### src/rtl/decode_stage_p_if.sv
// Fetch/decode/execute-side bus of the LC-3b decode stage: IF/ID handshake with
// instruction payload, and the ID/EX latch outputs with the execute ready.
interface decode_stage_p_if #(
  parameter int unsigned XLEN   = 16,
  parameter int unsigned CTRL_W = 32
);
  localparam int unsigned IRW  = 16;
  localparam int unsigned IDXW = 3;

  logic              if_valid;
  logic              if_ready;
  logic [IRW-1:0]    instr;
  logic [XLEN-1:0]   pc;
  logic [CTRL_W-1:0] ctrl_in;
  logic              store_sel;
  logic              link_sel;
  logic              sr1_used;
  logic              sr2_used;

  logic              ex_ready;
  logic              id_valid;
  logic [XLEN-1:0]   id_pc;
  logic [IRW-1:0]    id_ir;
  logic [CTRL_W-1:0] id_ctrl;
  logic [XLEN-1:0]   id_sr1;
  logic [XLEN-1:0]   id_sr2;
  logic [IDXW-1:0]   id_src1;
  logic [IDXW-1:0]   id_src2;
  logic [IDXW-1:0]   id_dest;

  // Environment side: fetch drives the instruction, execute drives ex_ready.
  modport master (
    output if_valid, instr, pc, ctrl_in, store_sel, link_sel, sr1_used, sr2_used,
    output ex_ready,
    input  if_ready,
    input  id_valid, id_pc, id_ir, id_ctrl, id_sr1, id_sr2, id_src1, id_src2, id_dest
  );

  modport slave (
    input  if_valid, instr, pc, ctrl_in, store_sel, link_sel, sr1_used, sr2_used,
    input  ex_ready,
    output if_ready,
    output id_valid, id_pc, id_ir, id_ctrl, id_sr1, id_sr2, id_src1, id_src2, id_dest
  );
endinterface

### src/rtl/decode_stage_p.sv
// LC-3b decode stage: register file, operand select, ID/EX latch with load-use
// interlock, flush and in-latch refresh. Define WB_BYPASS_EN for write-through.
module decode_stage_p #(
  parameter int unsigned XLEN     = 16,
  parameter int unsigned CTRL_W   = 32,
  parameter int unsigned LINK_REG = 7
) (
  input  logic                clk,
  input  logic                rst_n,
  decode_stage_p_if.slave     bus,
  input  logic                ex_valid_i,
  input  logic                ex_is_load_i,
  input  logic [2:0]          ex_dest_i,
  input  logic                wb_load_i,
  input  logic [2:0]          wb_dest_i,
  input  logic [XLEN-1:0]     wb_data_i,
  input  logic                flush_i,
  output logic                stall_o
);

  localparam int unsigned IDXW = 3;
  localparam int unsigned NREG = 8;
  localparam int unsigned IRW  = 16;

  logic [XLEN-1:0]   rf_q [NREG];

  logic              id_valid_q, id_valid_d;
  logic [XLEN-1:0]   id_pc_q,    id_pc_d;
  logic [IRW-1:0]    id_ir_q,    id_ir_d;
  logic [CTRL_W-1:0] id_ctrl_q,  id_ctrl_d;
  logic [XLEN-1:0]   id_sr1_q,   id_sr1_d;
  logic [XLEN-1:0]   id_sr2_q,   id_sr2_d;
  logic [IDXW-1:0]   id_src1_q,  id_src1_d;
  logic [IDXW-1:0]   id_src2_q,  id_src2_d;
  logic [IDXW-1:0]   id_dest_q,  id_dest_d;

  logic [IDXW-1:0]   src1_c, src2_c, dest_c;
  logic [XLEN-1:0]   opa_c, opb_c;
  logic              ld_haz_c, wb_haz_c, haz_c, stall_c, adv_c;

  // Index selection from the instruction word.
  assign src1_c = bus.instr[8:6];
  assign src2_c = bus.store_sel ? bus.instr[11:9] : bus.instr[2:0];
  assign dest_c = bus.link_sel  ? IDXW'(LINK_REG) : bus.instr[11:9];

`ifdef WB_BYPASS_EN
  // Same-cycle writeback is forwarded into the captured operand.
  assign opa_c    = (wb_load_i && (wb_dest_i == src1_c)) ? wb_data_i : rf_q[src1_c];
  assign opb_c    = (wb_load_i && (wb_dest_i == src2_c)) ? wb_data_i : rf_q[src2_c];
  assign wb_haz_c = 1'b0;
`else
  // No forwarding: wait one cycle for the array to hold the written value.
  assign opa_c    = rf_q[src1_c];
  assign opb_c    = rf_q[src2_c];
  assign wb_haz_c = wb_load_i &&
                    ((bus.sr1_used && (wb_dest_i == src1_c)) ||
                     (bus.sr2_used && (wb_dest_i == src2_c)));
`endif

  assign ld_haz_c = ex_valid_i && ex_is_load_i &&
                    ((bus.sr1_used && (ex_dest_i == src1_c)) ||
                     (bus.sr2_used && (ex_dest_i == src2_c)));
  assign haz_c    = bus.if_valid && (ld_haz_c || wb_haz_c);
  assign stall_c  = haz_c && !flush_i;
  assign adv_c    = !id_valid_q || bus.ex_ready;

  assign stall_o      = stall_c;
  assign bus.if_ready = adv_c && !stall_c;

  // Register file write port; unaffected by pipeline control.
  always_ff @(posedge clk) begin
    if (!rst_n) begin
      for (int i = 0; i < int'(NREG); i++) rf_q[i] <= '0;
    end else if (wb_load_i) begin
      rf_q[wb_dest_i] <= wb_data_i;
    end
  end

  // ID/EX latch next state: refresh while held, then flush > bubble > load > drain.
  always_comb begin
    id_valid_d = id_valid_q;
    id_pc_d    = id_pc_q;
    id_ir_d    = id_ir_q;
    id_ctrl_d  = id_ctrl_q;
    id_sr1_d   = id_sr1_q;
    id_sr2_d   = id_sr2_q;
    id_src1_d  = id_src1_q;
    id_src2_d  = id_src2_q;
    id_dest_d  = id_dest_q;

    if (id_valid_q && !bus.ex_ready && wb_load_i) begin
      if (wb_dest_i == id_src1_q) id_sr1_d = wb_data_i;
      if (wb_dest_i == id_src2_q) id_sr2_d = wb_data_i;
    end

    if (flush_i) begin
      id_valid_d = 1'b0;
    end else if (adv_c) begin
      if (stall_c) begin
        id_valid_d = 1'b0;
      end else if (bus.if_valid) begin
        id_valid_d = 1'b1;
        id_pc_d    = bus.pc;
        id_ir_d    = bus.instr;
        id_ctrl_d  = bus.ctrl_in;
        id_sr1_d   = opa_c;
        id_sr2_d   = opb_c;
        id_src1_d  = src1_c;
        id_src2_d  = src2_c;
        id_dest_d  = dest_c;
      end else begin
        id_valid_d = 1'b0;
      end
    end
  end

  always_ff @(posedge clk) begin
    if (!rst_n) begin
      id_valid_q <= 1'b0;
      id_pc_q    <= '0;
      id_ir_q    <= '0;
      id_ctrl_q  <= '0;
      id_sr1_q   <= '0;
      id_sr2_q   <= '0;
      id_src1_q  <= '0;
      id_src2_q  <= '0;
      id_dest_q  <= '0;
    end else begin
      id_valid_q <= id_valid_d;
      id_pc_q    <= id_pc_d;
      id_ir_q    <= id_ir_d;
      id_ctrl_q  <= id_ctrl_d;
      id_sr1_q   <= id_sr1_d;
      id_sr2_q   <= id_sr2_d;
      id_src1_q  <= id_src1_d;
      id_src2_q  <= id_src2_d;
      id_dest_q  <= id_dest_d;
    end
  end

  assign bus.id_valid = id_valid_q;
  assign bus.id_pc    = id_pc_q;
  assign bus.id_ir    = id_ir_q;
  assign bus.id_ctrl  = id_ctrl_q;
  assign bus.id_sr1   = id_sr1_q;
  assign bus.id_sr2   = id_sr2_q;
  assign bus.id_src1  = id_src1_q;
  assign bus.id_src2  = id_src2_q;
  assign bus.id_dest  = id_dest_q;

endmodule

### src/flat_wrapper.sv
// flat-port wrapper written by rule: the top's interface ports become plain ports
module decode_stage_p_flat 
#(
  parameter int unsigned XLEN     = 16,
  parameter int unsigned CTRL_W   = 32,
  parameter int unsigned LINK_REG = 7
)
  (clk, rst_n, ex_valid_i, ex_is_load_i, ex_dest_i, wb_load_i, wb_dest_i, wb_data_i, flush_i, stall_o, bus_if_valid, bus_instr, bus_pc, bus_ctrl_in, bus_store_sel, bus_link_sel, bus_sr1_used, bus_sr2_used, bus_ex_ready, bus_if_ready, bus_id_valid, bus_id_pc, bus_id_ir, bus_id_ctrl, bus_id_sr1, bus_id_sr2, bus_id_src1, bus_id_src2, bus_id_dest);
  decode_stage_p_if #(.XLEN(XLEN), .CTRL_W(CTRL_W)) bus_i ();
  input  logic clk;
  input  logic rst_n;
  input  logic ex_valid_i;
  input  logic ex_is_load_i;
  input  logic [2:0] ex_dest_i;
  input  logic wb_load_i;
  input  logic [2:0] wb_dest_i;
  input  logic [XLEN-1:0] wb_data_i;
  input  logic flush_i;
  output logic stall_o;
  input wire logic [$bits(bus_i.if_valid)-1:0] bus_if_valid;
  input wire logic [$bits(bus_i.instr)-1:0] bus_instr;
  input wire logic [$bits(bus_i.pc)-1:0] bus_pc;
  input wire logic [$bits(bus_i.ctrl_in)-1:0] bus_ctrl_in;
  input wire logic [$bits(bus_i.store_sel)-1:0] bus_store_sel;
  input wire logic [$bits(bus_i.link_sel)-1:0] bus_link_sel;
  input wire logic [$bits(bus_i.sr1_used)-1:0] bus_sr1_used;
  input wire logic [$bits(bus_i.sr2_used)-1:0] bus_sr2_used;
  input wire logic [$bits(bus_i.ex_ready)-1:0] bus_ex_ready;
  output wire logic [$bits(bus_i.if_ready)-1:0] bus_if_ready;
  output wire logic [$bits(bus_i.id_valid)-1:0] bus_id_valid;
  output wire logic [$bits(bus_i.id_pc)-1:0] bus_id_pc;
  output wire logic [$bits(bus_i.id_ir)-1:0] bus_id_ir;
  output wire logic [$bits(bus_i.id_ctrl)-1:0] bus_id_ctrl;
  output wire logic [$bits(bus_i.id_sr1)-1:0] bus_id_sr1;
  output wire logic [$bits(bus_i.id_sr2)-1:0] bus_id_sr2;
  output wire logic [$bits(bus_i.id_src1)-1:0] bus_id_src1;
  output wire logic [$bits(bus_i.id_src2)-1:0] bus_id_src2;
  output wire logic [$bits(bus_i.id_dest)-1:0] bus_id_dest;
  assign bus_i.if_valid = bus_if_valid;
  assign bus_i.instr = bus_instr;
  assign bus_i.pc = bus_pc;
  assign bus_i.ctrl_in = bus_ctrl_in;
  assign bus_i.store_sel = bus_store_sel;
  assign bus_i.link_sel = bus_link_sel;
  assign bus_i.sr1_used = bus_sr1_used;
  assign bus_i.sr2_used = bus_sr2_used;
  assign bus_i.ex_ready = bus_ex_ready;
  assign bus_if_ready = bus_i.if_ready;
  assign bus_id_valid = bus_i.id_valid;
  assign bus_id_pc = bus_i.id_pc;
  assign bus_id_ir = bus_i.id_ir;
  assign bus_id_ctrl = bus_i.id_ctrl;
  assign bus_id_sr1 = bus_i.id_sr1;
  assign bus_id_sr2 = bus_i.id_sr2;
  assign bus_id_src1 = bus_i.id_src1;
  assign bus_id_src2 = bus_i.id_src2;
  assign bus_id_dest = bus_i.id_dest;
  decode_stage_p #(.XLEN(XLEN), .CTRL_W(CTRL_W), .LINK_REG(LINK_REG)) u_core (.clk(clk), .rst_n(rst_n), .bus(bus_i), .ex_valid_i(ex_valid_i), .ex_is_load_i(ex_is_load_i), .ex_dest_i(ex_dest_i), .wb_load_i(wb_load_i), .wb_dest_i(wb_dest_i), .wb_data_i(wb_data_i), .flush_i(flush_i), .stall_o(stall_o));
endmodule
### config.mk
export PLATFORM = ihp-sg13g2
export DESIGN_NAME = decode_stage_p_flat
export DESIGN_NICKNAME = d
export VERILOG_FILES = /design/src/rtl/decode_stage_p_if.sv /design/src/rtl/decode_stage_p.sv /design/src/flat_wrapper.sv
export SDC_FILE = /design/constraint.sdc
export NUM_CORES = 1
export LEC_CHECK = 0
export BUFFER_PORTS_ARGS = -buffer_cell sg13g2_buf_2
export CORE_UTILIZATION = 30
export DETAILED_ROUTE_END_ITERATION = 7
export HOLD_SLACK_MARGIN = 0.15
export RECOVER_POWER = 100
export SLEW_MARGIN = 20
export SYNTH_ARGS = -nofsm -noshare
export SYNTH_HDL_FRONTEND = slang
export SYNTH_SLANG_ARGS = --single-unit
### constraint.sdc
create_clock -name clk -period 1.4 [get_ports clk]
set_clock_uncertainty 0.1 [all_clocks]
set_input_delay 0.07 -clock clk [delete_from_list [all_inputs] [get_ports clk]]
set_output_delay 0.07 -clock clk [all_outputs]
set_load 0.02 [all_outputs]
* Word level (Yosys, flattened, before mapping)
Memory sizes are Yosys's and may differ from the RTL's.
Cells that the tools add are included.
** Word-level totals
- Logic and storage cells :: 65
- Memories kept :: 1
- Bits in registers :: 106
- RAM bits :: 128
- Output and inout bits :: 108
- Input port bits :: 98
** Memories
- u_core.rf_q :: words 8, width 16, read ports 2, clocked after Yosys merged registers in 0, wr ports 8, RTL line decode_stage_p.sv:25 : logic [XLEN-1:0] rf_q [NREG];
** Operators by class
- Bitwise gates (word level) :: 3
- Mux-type cells :: 23
- Equality and inequality tests :: 6
- Reduce and logical (&&, ||, !) cells :: 23
** Operators with widths (number)
- 16-bit two-way mux :: 13
- 3-bit equality test :: 6
- 16-bit OR reduction :: 1
- 1-bit logical AND :: 12
- 3-bit two-way mux :: 3
- 1-bit two-way mux :: 7
- 1-bit logical NOT :: 4
- 1-bit logical OR :: 4
- 4-bit AND reduction :: 1
- 1-bit inverter :: 3
- 2-bit OR reduction :: 1

* Logic depth before layout (Yosys ltp)
Gate-level depths: netlist (run 1).
- Depth after elaboration :: 11
- Mapped depth :: 10

* Least setup slack after synthesis (run 1)
OpenSTA, ideal clock, no wires.
- Kind :: reg-to-reg
- From :: register u_core.id_valid_q, in the netlist u_core.bus.id_valid
- To :: register u_core.id_sr2_q[0], in the netlist u_core.bus.id_sr2[0]
- Data arrival time :: 1.165 ns
- Stages on the path, launching flop included :: 10
- Slack :: 0.013 ns
- Required time :: 1.178 ns
- Path through :: dfrbpq_1 nor2b_2 or2_1 buf_1 inv_1 and4_1 buf_8 buf_16 buf_16 mux2_1
** Between the ends
- Cells in the longest elaborated chain, start to end :: 7
** Ends and longest elaborated chain
- from (decl) :: RTL line decode_stage_p.sv:27 : logic id_valid_q, id_valid_d;
- from (signal assigned) :: RTL line decode_stage_p.sv:129 : id_valid_q <= id_valid_d;
- 1-bit logical AND (2 in a row) :: RTL line decode_stage_p.sv:91 : if (id_valid_q && !bus.ex_ready && wb_load_i) begin
- 16-bit two-way mux :: RTL line decode_stage_p.sv:91
- 16-bit two-way mux :: RTL line decode_stage_p.sv:101 : end else if (bus.if_valid) begin
- 16-bit two-way mux :: RTL line decode_stage_p.sv:99 : if (stall_c) begin
- 16-bit two-way mux :: RTL line decode_stage_p.sv:98 : end else if (adv_c) begin
- 16-bit two-way mux (*) :: RTL line decode_stage_p.sv:96 : if (flush_i) begin
- to (signal assigned) :: RTL line decode_stage_p.sv:134 : id_sr2_q <= id_sr2_d;
- to (decl) :: RTL line decode_stage_p.sv:32 : logic [XLEN-1:0] id_sr2_q, id_sr2_d;
Every way passes the cells marked *; elsewhere a longest branch is shown, timed or not.
A chain may end at the register's enable or synchronous reset.

* Worst setup path in the final report (run 1)
- From :: input port bus_instr[11]
- To :: register u_core.id_sr2_q[7], in the netlist u_core.bus.id_sr2[7]
** Between the ends
- Cells in the longest elaborated chain, start to end :: 11
** Ends and longest elaborated chain
- from (decl) :: RTL line flat_wrapper.sv:21 : input wire logic [$bits(bus_i.instr)-1:0] bus_instr;
- 3-bit two-way mux (*) :: RTL line decode_stage_p.sv:43 : assign src2_c = bus.store_sel ? bus.instr[11:9] : bus.instr[2:0];
- 3-bit equality test, on equally long branches :: RTL line decode_stage_p.sv:62, decode_stage_p.sv:57
- 1-bit logical AND, on equally long branches :: RTL line decode_stage_p.sv:62, decode_stage_p.sv:57
- 1-bit logical OR, on equally long branches :: RTL line decode_stage_p.sv:61, decode_stage_p.sv:56
- 1-bit logical AND, on equally long branches :: RTL line decode_stage_p.sv:60, decode_stage_p.sv:55
- 1-bit logical OR :: RTL line decode_stage_p.sv:63 : assign haz_c = bus.if_valid && (ld_haz_c || wb_haz_c);
- 1-bit logical AND :: RTL line decode_stage_p.sv:63
- 1-bit logical AND :: RTL line decode_stage_p.sv:64 : assign stall_c = haz_c && !flush_i;
- 16-bit two-way mux (*) :: RTL line decode_stage_p.sv:99
- 16-bit two-way mux (*) :: RTL line decode_stage_p.sv:98
- 16-bit two-way mux (*) :: RTL line decode_stage_p.sv:96
Marks and branches as above.

==> metrics, run 1 <==
status=finished clean; Clk pin slew, worst setup/hold paths=0.02 ns; GP Congestion=0.5165; gr ovfl total=0; drt total wl=60.78 mm; Final Hold Fails=0; DP Area=29190 sq um; clk sinks=231; share of cells above drive strength 1=0.1045; first-pass GRT wire length=89.65 mm; ant diodes=0; Synth Instances=1495; Synth Area per Inst=16.32 sq um; average wire per standard cell=27.97 microns; CP Class=input pin to flop; # nets final=2269; vias in the first global route=12120; final setup fails=0; DIE AREA=102500 sq um; standard-cell rows=75; DP HPWL=48.61 mm; number of fill cells=5045; via count=12100; Worst Path Max Fanout=8; reg2reg setup slack=0.06 ns; top post-synthesis cells by area=dfrbpq_1 46%, mux2_1 10%, nand2_1 7.2%; fin area=32020 sq um; PwrDens=549.7 nW/um^2; synth unique cells=35; Num CTS Buffers=38; Crit path top cell by count=buf_2; Hold WS=0.2026 ns; Layout Utilization=0.3968; sequential fraction of the synthesis area=0.4637; worst hold path class=input pin to flop; Total GRT Usage=0.07574; Slew Limit Fails=0; Non-Filler Instances=2173; Setup Buffers After CTS=0; clock latency on the worst-skew pair=0.26 ns; Metal4 wire length=2.089 mm; htree depth=3; drc violations=0; Data required, critical path=1.44 ns; Metal3 wire len=25.85 mm; maximum capacitance violations=0; CP delay by family, top=buffers and inverters; post-DR vias/cell=5.570; CP max stage delay=0.37 ns; TritonCTS clock tree=built; post-synth top area share=0.4637; worst-margin pin slew=0.2991 ns; max-fanout violation count=0; static leakage=3236 nW; Metal2 wire length=32.75 mm; port bufs=205; ys flop type=dfrbpq_1; worst path bufs/invs=4; initial antenna violation count=0; area grow syn2layout=31.20%; slowest CP cell=dlygate4sd3_1; largest family of logic cells by synthesized area=simple AND/OR/NAND/NOR gates; mux cell area share after synthesis=0.1254; Worst Setup End Kind=flop; tap cells=0; Worst slew margin=0.8807; core area=80700 sq um; die width=320.2 microns; part of the cycle the worst path needs=0.9623; Ports=206; RSZ-0062 raised after global routing=no; Yosys warning count=1; CTS root buffer=buf_16; Mapped Area=24410 sq um; post-synthesis xor/xnor area fraction=0.01071; Routed Antenna Nets=0; fmax=742.3 MHz; CP startpoint kind=input pin; Die Ht=320.2 microns; dominant cell type by area after synthesis=dfrbpq_1; post-route setup TNS=0 ns; largest net degree at the start of global routing=9; Starting DRT DRC Count=689; Simple-Gate Fraction of Synth Area=0.2101; crit path DAT=1.39 ns; Initial Utilization=0.3024; Max Root-Sink Buffers=3; maximum vdd drop=34850 uV; DRT Pass-1 Iters=5; fin crit period=1.347 ns; CP Cell Sequence=buf_2 -> dlygate4sd3_1 -> buf_1 -> nand2b_1 -> mux2_2 -> buf_2 -> or2_1 -> and4_1 -> mux2_1; Seq cells post-synth=231; post-synthesis compound-gate area fraction=0.1072; placed insts=2046
-- cell families (layout without fill, tap and decap cells) --
kind of cell           Yosys count  count (layout)
XOR/XNOR                        18              18
AND/OR/NAND/NOR                600             600
AO/OA/AOI/OAI                  261             261
buffers and inverters          233             681
other                            1             231
flip-flops                     231             231
multiplexers                   151             151
-- layout make-up --
cell class                 instances  area, sq um  area share
tie                              231         1677     0.05236
multi-input combinational       1030        11060      0.3455
clock inverter                     1        5.443   0.0001700
timing repair buffer             552         5623      0.1756
clock buffer                      41         1860     0.05808
inverter                          87        473.6     0.01479
sequential                       231        11320      0.3535
-- final timing paths --
path,to,depth (start not counted),start
max,u_core.bus.id_sr2[7],9,bus_instr[11]
min,u_core.bus.id_sr1[15],6,bus_if_valid
max reg2reg,u_core.bus.id_ir[13],7,u_core.bus.id_valid
min reg2reg,u_core.bus.id_dest[1],2,u_core.bus.id_dest[1]
-- what timing repair did --
item,CTS,global route
hold endpoints to repair,223,0
gates cloned,0,0
gates resized for setup,1,5
setup endpoints to repair,2,47
pin swaps,0,4
hold buffers,85,0
-- cell usage in the layout (no fill, tap or decap), types with 6 or more instances in the layout --
cell type / count
a21oi_1: 33
a221oi_1: 35
a22oi_1: 32
and2_1: 141
and4_1: 17
buf_1: 289
buf_16: 42
buf_2: 131
buf_4: 20
buf_8: 26
dfrbpq_1: 230
dlygate4sd3_1: 85
inv_1: 88
mux2_1: 133
mux4_1: 16
nand2_1: 242
nand2b_1: 54
nand3_1: 19
nor2_1: 24
nor2b_1: 52
nor3_1: 17
o21ai_1: 160
or2_1: 17
tiehi: 231
xnor2_1: 6
xor2_1: 12
-- tightest hold or removal path, stage by stage --
cell and delay [ns]:
buf_2 0.06, nand2b_1 0.05, or2_1 0.09, buf_1 0.10, nor3_1 0.05, a221oi_1 0.08
-- report_power, final --
part	internal [mW]	switching [mW]
combinational	0.918	0.940
sequential	9.27	0.112
clock	4.26	2.10
-- per-stage QoR --
step	power (mW)	setup slack [ns]
2_1_floorplan	10.55	0.01325
3_3_place_gp	11.18	-0.1126
3_5_place_dp	11.21	-0.1087
4_1_cts	17.72	0.03176
5_1_grt	18.09	0.001790
6_report	17.60	0.05275
-- synth_stat cells (10+ instances only) --
master / n
nor2_1: 24
buf_2: 13
mux4_1: 16
a21oi_1: 34
xor2_1: 12
dfrbpq_1: 231
or2_1: 17
mux2_1: 134
and4_1: 18
and2_1: 141
nand2_1: 242
nor3_1: 16
o21ai_1: 160
buf_4: 10
a221oi_1: 35
nor2b_1: 51
a22oi_1: 32
buf_1: 110
inv_1: 87
nand2b_1: 54
nand3_1: 19
-- metal layers --
layer   GRT usage  share of wire  vias up
Metal5          0         0.0013        -
Metal3     0.1171           0.43      282
Metal2     0.1890           0.54     5494
Metal1          -              -     6320
Metal4   0.004159          0.034        7
-- flip-flops by register name, indices dropped and copies added, names as in the netlist --
signal / count
u_core.bus.id_src1: 2
u_core.bus.id_ir: 14
u_core.bus.id_valid: 1
u_core.bus.id_ctrl: 32
u_core.bus.id_sr1: 16
u_core.bus.id_src2: 3
u_core.bus.id_sr2: 16
u_core.bus.id_dest: 3
u_core.rf_q: 128
u_core.bus.id_pc: 16
Note: power is estimated with default switching activity, not from simulation.
==> inputs of run 2 (changes only) <==
- CORE_UTILIZATION: 30 -> 41
- MAX_ROUTING_LAYER: not set -> Metal4
==> metrics, run 2 (synthesized netlist as in run 1, its figures left out) <==
port bufs=205 (unchanged); share of cells above drive strength 1=0.1142 (+0.009704); vias in the first global route=12530 (+3.4%); Clk pin slew, worst setup/hold paths=0.02 ns (about the same); max-fanout violation count=0 (unchanged); htree depth=3 (unchanged); largest net degree at the start of global routing=9 (unchanged); area grow syn2layout=32.66%; Final Hold Fails=0 (unchanged); Ports=206 (unchanged); crit path capture=u_core.bus.id_ir[2]; drc violations=0 (unchanged); Die Ht=279.0 microns (-13%); Final Power=17.08 mW (-3.0%); Starting DRT DRC Count=729 (+5.8%); via count=12000 (-0.83%); gr ovfl total=0 (unchanged); pre-CTS setup slack=-0.09336 ns (+0.01530 ns); Worst Path Max Fanout=8 (unchanged); first-pass GRT wire length=86.86 mm (-3.1%); static leakage=1865 nW (-42%); number of fill cells=3276 (-35%); Setup crit start=flush_i; clock latency on the worst-skew pair=0.30 ns (+0.04 ns); maximum capacitance violations=0 (unchanged); Routed Antenna Nets=0 (unchanged); Num CTS Buffers=38 (unchanged); Metal3 wire len=25.50 mm (-1.4%); core area=58870 sq um (-27%); crit path DAT=1.44 ns (+0.05 ns); commonest non-fill, non-tap cell in the layout=buf_1; Metal2 wire length=30.56 mm (-6.7%); Data required, critical path=1.48 ns (+0.04 ns); DP Area=29340 sq um (+0.53%); DP HPWL=45.29 mm (-6.8%); multi-input logic area=11120 sq um (+0.51%); Total GRT Usage=0.1317 (+0.05598); drt total wl=57.77 mm (-5.0%); standard-cell rows=64 (-15%); Hold WS=0.1934 ns (-0.009129 ns); worst-margin pin slew=0.3760 ns (+0.07689 ns); fin area=32380 sq um (+1.1%); commonest non-fill, non-tap cells in the layout=282 x buf_1, 241 x nand2_1, 231 x tiehi; internal power=14.01 mW (-3.0%); # nets final=2277 (+0.35%); TritonCTS clock tree=built; GP Congestion=0.6164 (+19%); worst reg2reg startpoint=u_core.bus.id_valid; placed insts=2045 (-0.049%); post-DR vias/cell=5.503 (-1.2%); CP startpoint kind=input pin; reg2reg setup slack=0.07 ns (about the same); R2R cell count=8 (+1); post-route setup TNS=0 ns (unchanged); clk sinks=231 (unchanged); die width=279.0 microns (-13%); Most flops, register=u_core.rf_q; r2r endpoint=u_core.bus.id_sr2[8]; PwrDens=527.6 nW/um^2 (-4.0%); fmax=732.0 MHz (-1.4%); ant diodes=0 (unchanged); Sw Ratio=0.1797 (+0.0007875); DRT Pass-1 Iters=4 (-1); initial antenna violation count=0 (unchanged); CTS root buffer=buf_8; Worst Setup End Kind=flop; final setup fails=0 (unchanged); tap cells=0 (unchanged); sequential cell area=11320 sq um (unchanged); CP Class=input pin to flop; status=finished clean; Max Root-Sink Buffers=3 (unchanged); Metal4 wire length=1.698 mm (-19%); Seq pwr share=0.548 (+0.015); average wire per standard cell=26.49 microns (-5.3%); part of the cycle the worst path needs=0.9758 (+0.01349); worst setup margin=0.03387 ns (-0.01888 ns); RSZ-0062 raised after global routing=yes; max FFs per register=128 (unchanged); fin crit period=1.366 ns (+0.01888 ns); DIE AREA=77830 sq um (-24%); combinational share of power=0.111 (+0.005); maximum vdd drop=17390 uV (-50%); clock share of power=0.340 (-0.021); Layout Utilization=0.5499 (+0.1531); Initial Utilization=0.4145 (+0.1121); Non-Filler Instances=2181 (+0.37%); Worst slew margin=0.8500 (-0.03066); Sw Pwr=3.070 mW (-2.5%); Slew Limit Fails=0 (unchanged); worst hold path class=input pin to flop
[run 2: what timing repair did]
item,CTS,global route
setup buffers,1,5
endpoints found under the setup margin,5,79
pin swaps,3,16
hold buffers,88,0
hold endpoints to repair,230,0
gates resized for setup,2,30
[run 2: power by group through the flow]
stage	clock, mW	sequential [mW]	combinational [mW]
6_report	5.81	9.37	1.90
4_1_cts	5.88	9.37	1.93
5_1_grt	6.12	9.38	2.06
3_3_place_gp	0	9.44	1.74
2_1_floorplan	0	9.51	1.04
3_5_place_dp	0	9.44	1.77
[run 2: critical path: stages]
cell and delay [ns]:
dlygate4sd3_1 0.36, buf_2 0.09, nand2b_1 0.09, or2_1 0.12, inv_1 0.05, and4_2 0.24, buf_8 0.12, buf_2 0.12
mux2_1 0.18
[run 2: area by class of cell]
class,count,share of cell area
clock inverter,1,0.0001681
multi-input combinational,1030,0.3435
inverter,87,0.01463
sequential,231,0.3496
clock buffer,41,0.05139
tie,231,0.05178
timing repair buffer,560,0.1890
[run 2: worst min path at each step]
stage | startpoint | endpoint | slack (ns) | cells after the start
2_1_floorplan | flush_i | u_core.bus.id_valid | 0.08 | 2
3_3_place_gp | wb_data_i[14] | u_core.rf_q[7][14] | 0.16 | 3
3_5_place_dp | flush_i | u_core.bus.id_valid | 0.16 | 3
4_1_cts | bus_ex_ready | u_core.bus.id_sr1[9] | 0.16 | 6
5_1_grt | bus_ex_ready | u_core.bus.id_sr1[4] | 0.19 | 6
6_report | bus_ex_ready | u_core.bus.id_sr1[4] | 0.19 | 6
[run 2: routing by layer]
layer | GRT usage | vias up | share of wire
Metal1 | - | 6333 | -
Metal2 | 0.2312 | 5414 | 0.53
Metal3 | 0.1555 | 255 | 0.44
Metal4 | 0.002269 | 0 | 0.029
Metal5 | - | - | 0
==> inputs of run 3 (changes only) <==
- CORE_ASPECT_RATIO: not set -> 0.7
==> metrics, run 3 (synthesized netlist as in run 1, its figures left out) <==
standard-cell rows=53 (-17%); Die Ht=239.1 microns (-14%); combinational share of power=0.107 (-0.004); DRT Pass-1 Iters=4 (unchanged); Setup crit start=bus_instr[11]; Total GRT Usage=0.1434 (+0.01170); crit path DAT=1.41 ns (-0.03 ns); Routed Antenna Nets=0 (unchanged); sequential cell area=11320 sq um (about the same); Sw Ratio=0.1830 (+0.003309); critical path depth=10 (+1); drc violations=0 (unchanged); Clk pin slew, worst setup/hold paths=0.02 ns (about the same); area grow syn2layout=31.23%; via count=12000 (-0.025%); TritonCTS clock tree=built; drt total wl=62.96 mm (+9.0%); Sw Pwr=3.238 mW (+5.5%); CP max stage delay=0.38 ns (+0.02 ns); number of fill cells=3278 (+0.061%); DP HPWL=49.99 mm (+10%); largest net degree at the start of global routing=9 (unchanged); GP Congestion=0.6141 (-0.37%); die width=326.6 microns (+17%); Starting DRT DRC Count=709 (-2.7%); maximum vdd drop=15090 uV (-13%); crit path capture=u_core.bus.id_sr2[7]; max-fanout violation count=0 (unchanged); commonest non-fill, non-tap cells in the layout=266 x buf_1, 242 x nand2_1, 231 x tiehi; # nets final=2262 (-0.66%); average wire per standard cell=29.07 microns (+9.7%); fmax=731.7 MHz (about the same); htree depth=3 (unchanged); Max Root-Sink Buffers=3 (unchanged); worst setup margin=0.03326 ns (-0.0006068 ns); gr ovfl total=0 (unchanged); DP Area=29050 sq um (-0.99%); hold path cells=4 (-2); PwrDens=552.3 nW/um^2 (+4.7%); Worst slew margin=0.8655 (+0.01549); DIE AREA=78100 sq um (+0.35%); Ports=206 (unchanged); placed insts=2037 (-0.39%); ant diodes=0 (unchanged); tap cells=0 (unchanged); clk sinks=231 (unchanged); commonest non-fill, non-tap cell in the layout=buf_1; CP Class=input pin to flop; worst reg2reg startpoint=u_core.bus.id_valid; part of the cycle the worst path needs=0.9762 (about the same); CTS root buffer=buf_16; fin area=32030 sq um (-1.1%); r2r endpoint=u_core.bus.id_ir[5]; clock share of power=0.363 (+0.023); maximum capacitance violations=0 (unchanged); final setup fails=0 (unchanged); status=finished clean; pre-CTS setup slack=-0.1395 ns (-0.04615 ns); Worst Setup End Kind=flop; CP delay by family, top=buffers and inverters; Final Hold Fails=0 (unchanged); Final Power=17.69 mW (+3.6%); clock latency on the worst-skew pair=0.27 ns (-0.03 ns); Slew Limit Fails=0 (unchanged); initial antenna violation count=0 (unchanged); reg2reg setup slack=0.07 ns (about the same); Num CTS Buffers=38 (unchanged); post-DR vias/cell=5.540 (+0.67%); core area=58270 sq um (-1.0%); Most flops, register=u_core.rf_q; slowest CP cell=dlygate4sd3_1; worst path bufs/invs=5 (unchanged); max FFs per register=128 (unchanged); Worst Path Max Fanout=8 (unchanged); Initial Utilization=0.4188 (+0.004259); multi-input logic area=11060 sq um (-0.51%); share of cells above drive strength 1=0.1127 (-0.001518); port bufs=205 (unchanged); R2R cell count=7 (-1); first-pass GRT wire length=93.29 mm (+7.4%); Non-Filler Instances=2166 (-0.69%); vias in the first global route=12660 (+1.0%); CP Cell Sequence=buf_2 -> dlygate4sd3_1 -> buf_1 -> nand2b_1 -> mux2_1 -> buf_8 -> buf_1 -> or2_1 -> and4_1 -> mux2_1; CP startpoint kind=input pin; fin crit period=1.367 ns (+0.0006068 ns); worst-margin pin slew=0.3372 ns (-0.03884 ns); internal power=14.45 mW (+3.1%); Seq pwr share=0.530 (-0.018); static leakage=1840 nW (-1.4%); Data required, critical path=1.44 ns (-0.04 ns); worst hold path class=input pin to flop
run 3: power groups by stage:
stage                     Sequential (mW)  Combinational (mW)  Clock, mW
after floorplan                      9.51                1.04          0
after global placement               9.45                1.74          0
after detailed placement             9.45                1.77          0
after CTS                            9.38                1.92       6.43
after global routing                 9.40                2.05       6.70
final                                9.38                1.89       6.41
run 3: worst min path at each step:
stage	end	from
detailed placement	u_core.bus.id_valid	flush_i
finish	u_core.bus.id_sr2[10]	rst_n
global placement	u_core.bus.id_valid	flush_i
global route	u_core.bus.id_sr2[10]	rst_n
floorplan	u_core.bus.id_valid	flush_i
CTS	u_core.rf_q[5][15]	wb_dest_i[0]
run 3: cell type report:
cell class,instances,area share
flip-flops and latches,231,0.3534
multi-input cells,1030,0.3455
repair buffers,545,0.1757
clock buffers,41,0.05807
tie cells,231,0.05235
inverters,87,0.01479
clock inverters,1,0.0001700
run 3: tightest hold or removal path: cells and delay by family:
kind,cells,cell delay [ns]
multiplexers,1,0.11
buffers and inverters,2,0.22
AND/OR/NAND/NOR,1,0.10
run 3: repair_timing:
| item | CTS | global route |
|---|---|---|
| hold buffers | 84 | 0 |
| endpoints found under the hold margin | 227 | 0 |
| endpoints found under the setup margin | 23 | 27 |
| setup buffers | 1 | 2 |
| pin swaps | 2 | 4 |
| gates resized for setup | 2 | 7 |
run 3: layer usage:
layer	routed length (microns)	up-vias	global-route usage
Metal3	30140	249	0.1823
Metal1	-	6292	-
Metal2	31220	5458	0.2361
Metal4	1594	0	0.001526
Metal5	0	-	-
run 3: metrics by stage:
stage	hold slack, ns	setup TNS [ns]	util
CTS	0.1547	0	0.5543
global route	0.1568	-0.01704	0.5496
detailed placement	0.1576	-7.050	0.4985
finish	0.1731	0	0.5496
global placement	0.1565	-1.064	0.4983
floorplan	0.08071	0	-
